$ cat config.mk
export PLATFORM = ihp-sg13g2
export DESIGN_NAME = serial_subtractor
export DESIGN_NICKNAME = d
export VERILOG_FILES = /design/src/rtl/serial_sub_pkg.sv /design/src/rtl/fs_cell.sv /design/src/rtl/serial_subtractor.sv
export SDC_FILE = /design/constraint.sdc
export NUM_CORES = 1
export LEC_CHECK = 0
export ABC_AREA = 1
export BUFFER_PORTS_ARGS = -buffer_cell sg13g2_buf_4
export CELL_PAD_IN_SITES_DETAIL_PLACEMENT = 0
export CELL_PAD_IN_SITES_GLOBAL_PLACEMENT = 1
export CORE_MARGIN = 20
export CORE_UTILIZATION = 48
export CTS_CLUSTER_DIAMETER = 40
export DETAILED_ROUTE_END_ITERATION = 6
export MAX_ROUTING_LAYER = Metal4
export PLACE_DENSITY = 0.93
export SYNTH_ARGS = -nofsm -noshare
export SYNTH_HDL_FRONTEND = slang
export SYNTH_SLANG_ARGS = --single-unit
export TNS_END_PERCENT = 30
$ cat constraint.sdc
create_clock -name clk -period 3.4 [get_ports clk]
set_clock_uncertainty 0.2 [all_clocks]
set_input_delay 0.17 -clock clk [delete_from_list [all_inputs] [get_ports clk]]
set_output_delay 0.17 -clock clk [all_outputs]
set_load 0.005 [all_outputs]
$ cat src/rtl/serial_sub_pkg.sv
// Shared types and constants for the bit-serial subtractor.
package serial_sub_pkg;

  typedef enum logic [1:0] {
    IDLE,
    SHIFT,
    DONE
  } state_e;

  localparam int unsigned DEFAULT_WIDTH = 8;

  // One spare bit beyond clog2 keeps WIDTH=1 representable.
  function automatic int unsigned cnt_width(input int unsigned w);
    return $clog2(w) + 1;
  endfunction

endpackage

$ cat src/rtl/fs_cell.sv
// 1-bit combinational full subtractor: D = A - B - Bin, Bout = borrow.
module fs_cell (
  input  logic A,
  input  logic B,
  input  logic Bin,
  output logic D,
  output logic Bout
);

  assign D    = A ^ B ^ Bin;
  assign Bout = (~A & B) | (~(A ^ B) & Bin);

endmodule

$ cat src/rtl/serial_subtractor.sv
// Bit-serial subtractor: diff = a - b - borrow_in, one bit per clock, LSB first.
module serial_subtractor
  import serial_sub_pkg::*;
#(
  parameter int unsigned WIDTH = DEFAULT_WIDTH
) (
  input  logic             clk,
  input  logic             rst,
  input  logic             start,
  input  logic [WIDTH-1:0] a,
  input  logic [WIDTH-1:0] b,
  input  logic             borrow_in,
  output logic             busy,
  output logic             done,
  output logic [WIDTH-1:0] diff,
  output logic             borrow_out
);

  localparam int unsigned     CW   = cnt_width(WIDTH);
  localparam logic [CW-1:0]   LAST = CW'(WIDTH - 1);

  state_e           state_q, state_d;
  logic [WIDTH-1:0] a_q, a_d, b_q, b_d, res_q, res_d, diff_q, diff_d;
  logic             brw_q, brw_d, bout_q, bout_d;
  logic [CW-1:0]    cnt_q, cnt_d;
  logic             cell_d, cell_bout;

  fs_cell u_cell (
    .A    (a_q[0]),
    .B    (b_q[0]),
    .Bin  (brw_q),
    .D    (cell_d),
    .Bout (cell_bout)
  );

  always_comb begin
    state_d = state_q;
    a_d     = a_q;
    b_d     = b_q;
    res_d   = res_q;
    brw_d   = brw_q;
    cnt_d   = cnt_q;
    diff_d  = diff_q;
    bout_d  = bout_q;
    case (state_q)
      IDLE: begin
        if (start) begin
          a_d     = a;
          b_d     = b;
          brw_d   = borrow_in;
          cnt_d   = '0;
          state_d = SHIFT;
        end
      end
      SHIFT: begin
        a_d   = a_q >> 1;
        b_d   = b_q >> 1;
        // Shift via a widened concat so the form stays legal at WIDTH=1.
        res_d = WIDTH'({cell_d, res_q} >> 1);
        brw_d = cell_bout;
        cnt_d = cnt_q + CW'(1);
        if (cnt_q == LAST) begin
          diff_d  = res_d;
          bout_d  = cell_bout;
          state_d = DONE;
        end
      end
      DONE:    state_d = IDLE;
      default: state_d = IDLE;
    endcase
  end

  always_ff @(posedge clk) begin
    if (rst) begin
      state_q <= IDLE;
      a_q     <= '0;
      b_q     <= '0;
      res_q   <= '0;
      brw_q   <= 1'b0;
      cnt_q   <= '0;
      diff_q  <= '0;
      bout_q  <= 1'b0;
    end else begin
      state_q <= state_d;
      a_q     <= a_d;
      b_q     <= b_d;
      res_q   <= res_d;
      brw_q   <= brw_d;
      cnt_q   <= cnt_d;
      diff_q  <= diff_d;
      bout_q  <= bout_d;
    end
  end

  assign busy       = (state_q == SHIFT);
  assign done       = (state_q == DONE);
  assign diff       = diff_q;
  assign borrow_out = bout_q;

endmodule

Yosys cells after proc, flatten, opt, wreduce, memory -nomap -nowiden
Index checks and enable logic that the tools add are counted.
Storage, ports and cells
  bits of input ports: 20
  memories kept: 0
  flip-flop bits (word level): 40
  bits in read-only memories: 0
  latch bits: 0
  memory bits (writable): 0
  logic and storage cells: 37
  output and inout port bits: 11
Cells by class
  bitwise operators: 7
  equal/unequal tests: 5
  multiplexer cells: 11
  multiply operators: 0
  reduce and logical (&&, ||, !) cells: 5
  $add $sub $neg: 1
  $lt $le $gt $ge: 0
  div/mod/pow operators: 0
  shift-type cells: 0
Operators by type and width (number)
  8-bit one-hot mux with 2 select lines: 2
  8-bit two-way mux: 2
  4-bit one-hot mux with 2 select lines: 1
  2-bit AND reduction: 3
  4-bit by 1-bit adder with 4-bit output (second input constant): 1
  4-bit by 3-bit equality test with 1-bit output (second input constant): 1
  2-bit two-way mux: 2
  4-bit two-way mux: 1
  2-bit one-hot mux with 2 select lines: 1
  1-bit AND: 2
  2-bit by 1-bit equality test with 1-bit output (second input constant): 1
  2-bit equality test (second input constant): 1
  2-bit zero test: 1
  2-bit by 1-bit inequality test with 1-bit output (second input constant): 1
  2-bit inequality test (second input constant): 1
  1-bit NOT: 2
  1-bit one-hot mux with 2 select lines: 1
  2-bit nonzero test: 1
  1-bit bitwise XOR: 2
  1-bit two-way mux: 1
  1-bit OR: 1

Logic depth before layout (Yosys ltp)
Gate-level depths: netlist of the first run.
  depth after elaboration: 5
  mapped depth: 8

Hierarchy
From an unflattened synthesis of the first run, not the netlist that was laid out.
Second synthesis, totals
  cell total of the unflattened synthesis: 216
  area total of the unflattened synthesis: 3440.0 µm²
By module, submodules not included
  serial_subtractor: seq. area each 1910.6 µm², area an instance 3351.1 µm², cells an instance 205, instances 1
  fs_cell: seq. area each 0.0 µm², area an instance 88.9 µm², cells an instance 11, instances 1

Worst setup path before layout of the first run
No wires, ideal clock.
  kind: register to register
  from: register state_q[0]
  to: register diff_q[3] (netlist: diff[3])
  arrival time: 769 ps
  buffers on the path: 2
  library setup time: 118 ps
  path slack: 2313 ps
  stages on the path, launching flop included: 9
  path through: dfrbpq_1 > inv_2 > nor2_2 > buf_4 > nand3_1 > buf_4 > nor2_2 > nand2_1 > nand2_1
Between the ends
  longest elaborated chain between the ends: 2
Ends and longest elaborated chain
  from (decl): RTL line serial_subtractor.sv:22  | state_e state_q, state_d;
  from (signal assigned): RTL line serial_subtractor.sv:84  | state_q <= state_d;
  2-bit by 1-bit equality test with 1-bit output: RTL line serial_subtractor.sv:45  | case (state_q)
  2-bit AND reduction (no line)
  to (signal assigned): RTL line serial_subtractor.sv:90  | diff_q <= diff_d;
  to (decl): RTL line serial_subtractor.sv:23  | logic [WIDTH-1:0] a_q, a_d, b_q, b_d, res_q, res_d, diff_q, diff_d;
No other way between the ends.
A chain may end at the register's enable or synchronous reset.

Final worst setup path of the first run
  from: register state_q[0]
  to: register a_q[2]
Between the ends
  longest elaborated chain between the ends: 3
  elaborated cells between the ends (all ways): 6
  those cells by class: 2 x eq/ne; 1 x mux; 3 x reduce/logical
Ends and longest elaborated chain
  2-bit by 1-bit equality test with 1-bit output / 2-bit zero test (equally long branches): RTL line serial_subtractor.sv:45
  2-bit nonzero test (no line) / 2-bit inequality test (equally long branches)
  2-bit AND reduction (no line)
  to (signal assigned): RTL line serial_subtractor.sv:76  | a_q <= '0;
  to (signal assigned): RTL line serial_subtractor.sv:85  | a_q <= a_d;
  to (decl): RTL line serial_subtractor.sv:23
Parallel ways exist; a longest one is shown, timed or not.

==> results.toml, run 1 <==
[clocking]
cts_tree = "built"
cts_buffers = 9
clk_latency_ns = 0.23
cts_buffer_depth = 2
clkSinkCount = 39
cts-root-buf = "buf_4"
clkSlewWorstSetupHoldPaths_ns = 0.04
htree_levels = 3
cts-resized-gates = 0

[setup_path]
critPathMaxStageDelay_ns = 0.31
cpMostUsedCell = "buf_1"
required_ns = 3.30
cp.depth = 8
slowest_stage = "o21ai_1"
cp-start-kind = "register"
worstPathMaxFanout = 7
rr_worst_depth = 8
crit_chain = "o21ai_1 > inv_2 > buf_1 > buf_1 > buf_1 > buf_1 > o21ai_1 > a21oi_1"
crit_family = "buffers and inverters"
critPathBufInv = 5
cp-end-kind = "register"
cp.arrival_ns = 1.52
criticalPathCategory = "register to register"
reg2reg_slack_ns = 1.79

[yosys]
seq_area_frac_synth_pct = 56.6
ys_types = 17
syn_area_per_cell_sq_um = 15.8
synth_seq_cells = 39
yosysWarnings = 1
synth_area_sq_um = 3370
syn_inst = 213

[pwr]
p_total_mw = 0.960
irDropWorstVdd_v = 0.00237
cellPowerDensity_nw_per_um2 = 217
p_leak_nw = 159

[timing]
period_share_pct = 47.5
rsz0062_at_grt = "false"
drv_fanout = 0
setup-violations-final = 0
finalMaxSlewViolations = 0
hold_viol_final = 0
slew-limit-headroom_pct = 86.2
worst_pin_slew_ns = 0.346
setup_tns_ns = 0
fin_crit_ns = 1.61
max_freq_mhz = 620

[global_route]
antenna_found_initial = 0
grt_overflow = 0
grtUsageTotal_pct = 7.27
grt_pass1_wl_um = 8920
grt_pass1_vias = 1568
grt_max_degree = 9

[die]
die_y_um = 124
core-area_sq_um = 6630
die_x_um = 124
nWellTaps = 0
start_util_pct = 50.9
io_pins = 31
dieArea_sq_um = 15300
rows = 21

[hold_path]
hold_class = "primary input to register"
whs_path_depth = 4

[finish]
fill_cells = 357
layout.nets = 329
area_growth_syn_to_layout_pct = 31.3
drive_gt1_share_pct = 14.0
multi_input_area_sq_um = 1250
seq_area_sq_um = 1910
mostFrequentLayoutCells = "40 x a21oi_1, 39 x dfrbpq_1, 39 x tiehi, 39 x buf_4, 31 x nand2_1"
final_common_cell = "a21oi_1"
n_antenna_cell = 0

[place]
portBuffers = 30
hpwlAfterDp_um = 4050
finalWeightedCongestion = 0.611

[route]
drt_first_pass_iters = 4
wl_metal4_um = 23
wl_metal3_um = 2350
finalWirelength_um = 5470
drt_iter0_drc = 67
wl_metal2_um = 3090
via_per_inst = 4.94
routedWlPerCell_um = 17.8
drtAntennaViolNets = 0
drc_errors = 0
vias = 1522

[flow_run]
maxCapViolCount = 0

[run_status]
outcome = "completed"
-- path summary, 6_finish.rpt --
kind | startpoint | end
setup reg to reg | state_q[0] | a_q[2]
setup / recovery | state_q[0] | a_q[2]
hold reg to reg | res_q[6] | diff[5]
hold / removal | b[4] | b_q[4]
-- power by group --
group	internal, mW	switching, mW
combinational	0.0435	0.0494
clock	0.0978	0.100
sequential	0.656	0.0129
-- Yosys cell counts --
cell       n  area share [%]
nand2b_1   2            0.54
buf_1      6             1.3
buf_2      2            0.54
nand4_1    2            0.65
xnor2_1    2            0.86
dfrbpq_1  39              57
nor2_2     2            0.65
nand3_1   10             2.7
o21ai_1   23             6.2
inv_1     14             2.3
nand2_1   31             6.7
nor2_1    17             3.7
a21oi_1   40              11
nor2b_1   16             4.3
tiehi      1            0.22
inv_2      2            0.43
buf_4      4             1.7
-- cell families (layout without fill, tap and decap cells) --
family	after synthesis	in the layout	share of synthesized area, %
and+or+nand+nor	80	80	19.1
AOI/OAI and AO/OA	63	63	16.9
xor gates and xnor gates	2	2	0.860
DFF	39	39	56.6
other	1	39	0.215
buffers and inverters	28	85	6.24
-- layout make-up --
class                      instances  area share (%)
clock buffer                       9            2.95
clock inverter                     1           0.123
inverter                          16            2.05
multi-input combinational        145            28.1
sequential                        39            43.1
tie                               39            6.39
timing repair buffer              59            17.2
-- timing repair --
action / CTS / global route
setup endpoints to repair: 0 / 0
endpoints found under the hold margin: 14 / 1
setup buffers: 0 / 0
hold buffers: 11 / 2
-- flip-flops by register name (all words and copies together), names as in the netlist --
| register | flops |
|---|---|
| a_q | 8 |
| b_q | 8 |
| borrow_out | 1 |
| brw_q | 1 |
| cnt_q | 4 |
| diff | 8 |
| res_q | 7 |
| state_q | 2 |
-- layer usage --
metal,GRT usage [%],vias to the layer above,part of all wire [%]
Metal3,8.06,6,43
Metal4,0,0,0.42
Metal1,-,879,-
Metal5,-,-,0
Metal2,13.5,637,57
-- tightest hold or removal path, delay by kind of cell --
family	cells	cell delay [ns]
compound gates	2	0.10
simple gates	1	0.06
buf+inv	1	0.05
-- metrics by stage --
step	hold slack, ns	cells	cell area, sq um	util (%)	setup slack (ns)
after global placement	0.0854	285	4080	61.6	1.83
final	0.00455	308	4430	66.8	1.79
after global routing	0.00598	308	4430	66.8	1.63
after CTS	0.00240	306	4400	66.3	1.79
after detailed placement	0.0870	285	4080	61.6	1.81
after floorplan	0.0227	251	3650	-	2.31
No activity file was read; power rests on OpenSTA's default activity.
==> run 2: changes to the inputs <==
--- a/config.mk
+++ b/config.mk
@@ -10,11 +10,11 @@
 export CELL_PAD_IN_SITES_DETAIL_PLACEMENT = 0
 export CELL_PAD_IN_SITES_GLOBAL_PLACEMENT = 1
 export CORE_MARGIN = 20
-export CORE_UTILIZATION = 48
+export CORE_UTILIZATION = 44
 export CTS_CLUSTER_DIAMETER = 40
 export DETAILED_ROUTE_END_ITERATION = 6
 export MAX_ROUTING_LAYER = Metal4
-export PLACE_DENSITY = 0.93
+export PLACE_DENSITY = 0.86
 export SYNTH_ARGS = -nofsm -noshare
 export SYNTH_HDL_FRONTEND = slang
 export SYNTH_SLANG_ARGS = --single-unit
==> constraint.sdc (replaced) <==
create_clock -name clk -period 1.7 [get_ports clk]
set_clock_uncertainty 0.2 [all_clocks]
set_input_delay 0.085 -clock clk [delete_from_list [all_inputs] [get_ports clk]]
set_output_delay 0.085 -clock clk [all_outputs]
set_load 0.005 [all_outputs]
==> results.toml, run 2 (same netlist as run 1, synthesis figures left out) <==
[run_status]
outcome = "completed"

[clocking]
clkSlewWorstSetupHoldPaths_ns = 0.04
cts-root-buf = "buf_4"
cts-resized-gates = 0
htree_levels = 3
cts_buffer_depth = 2
cts_buffers = 9
clkSinkCount = 39
cts_setup_buffers = 0
cts_tree = "built"
hold_buffers = 19
clk_latency_ns = 0.23

[setup_path]
cp.arrival_ns = 1.42
cp-start-kind = "primary input"
timing.rr.end = "a_q[7]"
cp-endpoint = "a_q[7]"
startpoint = "start"
r2r-start = "state_q[0]"
criticalPathCategory = "primary input to register"
cp-end-kind = "register"
required_ns = 1.61
reg2reg_slack_ns = 0.22
rr_worst_depth = 6
worstPathMaxFanout = 6

[place]
place_inst = 287
finalWeightedCongestion = 0.596
placedInstanceArea_sq_um = 4100
portBuffers = 30
post-place-ws_ns = 0.477
hpwlAfterDp_um = 4600

[finish]
fill_cells = 404
area_growth_syn_to_layout_pct = 34.6
final_cells = 316
drive_gt1_share_pct = 13.6
final_common_cell = "a21oi_1"
n_antenna_cell = 0
layout.nets = 337
final_cell_area_sq_um = 4540
post-route-util_pct = 62.5
mostFrequentLayoutCells = "40 x a21oi_1, 39 x dfrbpq_1, 39 x tiehi, 39 x buf_4, 31 x nand2_1"

[global_route]
grt_pass1_wl_um = 9810
metal3_usage_pct = 7.89
grt_pass1_vias = 1683
grtUsagemetal2_pct = 15.0
gr-usage-metal4_pct = 0
grt_max_degree = 9
grtUsageTotal_pct = 7.66
busiest_layer = "Metal2"
antenna_found_initial = 0
grt_overflow = 0

[timing]
setup_tns_ns = 0
hold_viol_final = 0
worst_pin_slew_ns = 0.173
period_share_pct = 89.1
max_freq_mhz = 660
drv_fanout = 0
fin_ws_ns = 0.185
setup-violations-final = 0
fin_crit_ns = 1.51
slew-limit-headroom_pct = 93.1
rsz0062_at_grt = "false"
finalMaxSlewViolations = 0

[die]
die_y_um = 128
die_x_um = 128
core-area_sq_um = 7260
io_pins = 31
start_util_pct = 46.5
nWellTaps = 0
dieArea_sq_um = 16300
rows = 22

[hold_path]
hold_class = "register to register"
hp-start = "res_q[1]"

[route]
drt_first_pass_iters = 4
vias = 1563
drt_iter0_drc = 89
finalWirelength_um = 5990
drtAntennaViolNets = 0
routedWlPerCell_um = 18.9
drc_errors = 0
via_per_inst = 4.95

[pwr]
irDropWorstVdd_v = 0.00477
p_leak_nw = 193
cellPowerDensity_nw_per_um2 = 425

[flow_run]
maxCapViolCount = 0
-- run 2: cell types whose count changed in the layout (fill, tap and decap cells not counted), sizes merged --
cell | before | now
dlygate4sd3 | 13 | 19
buf | 55 | 57
-- run 2: stage by stage --
step                      hold slack (ns)  total power [mW]
final                               0.101              1.93
after global routing                0.118              2.01
after CTS                           0.104              1.94
after detailed placement           0.0519              1.52
after global placement             0.0533              1.52
after floorplan                   -0.0623              1.46
-- run 2: report_power, final --
part / total (mW) / switching (mW) / internal, mW
combinational: 0.199 / 0.104 / 0.0948
sequential: 1.34 / 0.0262 / 1.31
clock: 0.392 / 0.197 / 0.195
-- run 2: metal layers --
layer	wire length, um	vias to the layer above
Metal1	-	897
Metal3	2480	12
Metal2	3470	654
Metal5	0	-
Metal4	35	0
-- run 2: how the worst min path moves through the flow --
| stage | to | cells after the start | slack (ns) |
|---|---|---|---|
| 5_1_grt | diff[2] | 2 | 0.12 |
| 3_3_place_gp | a_q[7] | 2 | 0.05 |
| 2_1_floorplan | a_q[7] | 1 | -0.06 |
| 4_1_cts | diff[4] | 2 | 0.10 |
| 6_report | res_q[1] | 2 | 0.10 |
| 3_5_place_dp | a_q[7] | 2 | 0.05 |
-- run 2: final cells by class --
cell class	instances	area [sq um]	share of cell area (%)
Inverter	16	90.7	2.00
Multi-Input combinational cell	145	1250	27.4
Timing Repair Buffer	67	876	19.3
Clock buffer	9	131	2.88
Clock inverter	1	5.44	0.120
Tie cell	39	283	6.23
Sequential cell	39	1910	42.1
-- run 2: worst max-delay path, cell delays in order --
cell	delay, ns
dlygate4sd3_1	0.35
buf_4	0.09
o21ai_1	0.08
buf_1	0.15
nor2_1	0.14
nand2_1	0.08
a21oi_1	0.08
dlygate4sd3_1	0.38
==> run 3: changes to the inputs <==
--- a/config.mk
+++ b/config.mk
@@ -10,11 +10,11 @@
 export CELL_PAD_IN_SITES_DETAIL_PLACEMENT = 0
 export CELL_PAD_IN_SITES_GLOBAL_PLACEMENT = 1
 export CORE_MARGIN = 20
-export CORE_UTILIZATION = 44
+export CORE_UTILIZATION = 40
 export CTS_CLUSTER_DIAMETER = 40
 export DETAILED_ROUTE_END_ITERATION = 6
 export MAX_ROUTING_LAYER = Metal4
-export PLACE_DENSITY = 0.86
+export PLACE_DENSITY = 0.83
 export SYNTH_ARGS = -nofsm -noshare
 export SYNTH_HDL_FRONTEND = slang
 export SYNTH_SLANG_ARGS = --single-unit
==> constraint.sdc (replaced) <==
create_clock -name clk -period 1.34 [get_ports clk]
set_clock_uncertainty 0.2 [all_clocks]
set_input_delay 0.067 -clock clk [delete_from_list [all_inputs] [get_ports clk]]
set_output_delay 0.067 -clock clk [all_outputs]
set_load 0.005 [all_outputs]
==> results.toml, run 3 (same netlist as run 1, synthesis figures left out) <==
[die]
start_util_pct = 42.3
dieArea_sq_um = 17400
core-area_sq_um = 7970
die_x_um = 132
nWellTaps = 0
die_y_um = 132
rows = 23
io_pins = 31

[timing]
slew-limit-headroom_pct = 92.9
rsz0062_at_grt = "false"
hold_viol_final = 0
period_share_pct = 92.6
setup-violations-final = 0
fin_crit_ns = 1.24
worst_pin_slew_ns = 0.177
finalMaxSlewViolations = 0
drv_fanout = 0
setup_tns_ns = 0
max_freq_mhz = 806

[place]
placedInstanceArea_sq_um = 4170
place_inst = 292
portBuffers = 30
finalWeightedCongestion = 0.606
hpwlAfterDp_um = 4420

[global_route]
grt_pass1_vias = 1695
grt_pass1_wl_um = 9650
grt_overflow = 0
antenna_found_initial = 0
grtUsageTotal_pct = 6.92
grt_max_degree = 9

[pwr]
irDropWorstVdd_v = 0.00291
swShare_pct = 16.8
pwr-share-clk_pct = 20.2
power_frac_comb_pct = 10.6
p_leak_nw = 237
cellPowerDensity_nw_per_um2 = 532
p_sw_mw = 0.413
seqPwrFrac_pct = 69.1
power.internal_mw = 2.04

[clocking]
cts_buffer_depth = 2
cts-root-buf = "buf_4"
cts_setup_buffers = 0
cts_tree = "built"
clkSlewWorstSetupHoldPaths_ns = 0.04
clkSinkCount = 39
htree_levels = 3
cts_buffers = 9
clk_latency_ns = 0.22

[route]
drt_iter0_drc = 38
vias = 1591
via_per_inst = 4.96
finalWirelength_um = 5840
routedWlPerCell_um = 18.2
drtAntennaViolNets = 0
drt_first_pass_iters = 4
drc_errors = 0

[run_status]
outcome = "completed"

[hold_path]
hold_class = "register to register"

[finish]
n_antenna_cell = 0
final_cell_area_sq_um = 4620
mostFrequentLayoutCells = "40 x a21oi_1, 39 x dfrbpq_1, 39 x tiehi, 39 x buf_4, 31 x nand2_1"
final_cells = 321
final_common_cell = "a21oi_1"
drive_gt1_share_pct = 15.0
fill_cells = 437
layout.nets = 342
post-route-util_pct = 57.9
area_growth_syn_to_layout_pct = 36.8

[setup_path]
critPathMaxStageDelay_ns = 0.24
criticalPathCategory = "register to output pin"
crit_chain = "inv_2 > nor2_2 > buf_2 > buf_2 > buf_4"
cp-start-kind = "register"
cpMostUsedCell = "buf_2"
cp.arrival_ns = 0.97
critPathBufInv = 4
cp-end-kind = "output pin"
worstPathMaxFanout = 8
crit_family = "buffers and inverters"
required_ns = 1.07
slowest_stage = "dfrbpq_1"

[flow_run]
maxCapViolCount = 0
## run 3: routing by layer
layer | global-route usage (%) | share of wire, % | routed length (um) | vias up
Metal5 | - | 0 | 0 | -
Metal4 | 0 | 0.96 | 56 | 0
Metal3 | 7.75 | 43 | 2520 | 14
Metal2 | 12.7 | 56 | 3260 | 669
Metal1 | - | - | - | 908
## run 3: timing repair
item / CTS / global route
gates resized for setup: 0 / 1
hold endpoints to repair: 29 / 0
hold buffers: 19 / 0
setup endpoints to repair: 0 / 1
## run 3: stage by stage
stage	hold slack (ns)	setup WS [ns]	power, mW
CTS	0.105	0.0269	2.48
global route	0.126	0.000827	2.56
finish	0.103	0.0996	2.46
global placement	0.0330	0.141	1.93
detailed placement	0.0322	0.136	1.94
floorplan	-0.0803	0.253	1.85
## run 3: power groups by stage
stage	Clock, mW	Sequential, mW	Combinational, mW
2_1_floorplan	0	1.71	0.147
3_3_place_gp	0	1.71	0.219
3_5_place_dp	0	1.72	0.223
4_1_cts	0.522	1.70	0.259
5_1_grt	0.560	1.70	0.293
6_report	0.497	1.70	0.261
## run 3: cell type report
class / instances / area (sq um) / area share (%)
clock inverters: 1 / 5.44 / 0.118
clock buffers: 9 / 131 / 2.83
repair buffers: 72 / 951 / 20.6
tie cells: 39 / 283 / 6.13
inverters: 16 / 90.7 / 1.96
multi-input cells: 145 / 1250 / 27.0
flip-flops and latches: 39 / 1910 / 41.4
## run 3: worst reg2reg max path, delay by kind of cell, from the launching register on
kind,cells,stage delay (ns)
buffers and inverters,3,0.36
AND/OR/NAND/NOR,4,0.31
flip-flops,1,0.24
## run 3: final timing paths
path,startpoint,end,slack (ns),cells past startpoint
worst min-delay path,diff[1],diff[1],0.10,2
worst max-delay path,state_q[0],busy,0.1,5
worst max register to register,state_q[0],diff[0],0.12,7
worst min register to register,diff[1],diff[1],0.10,2
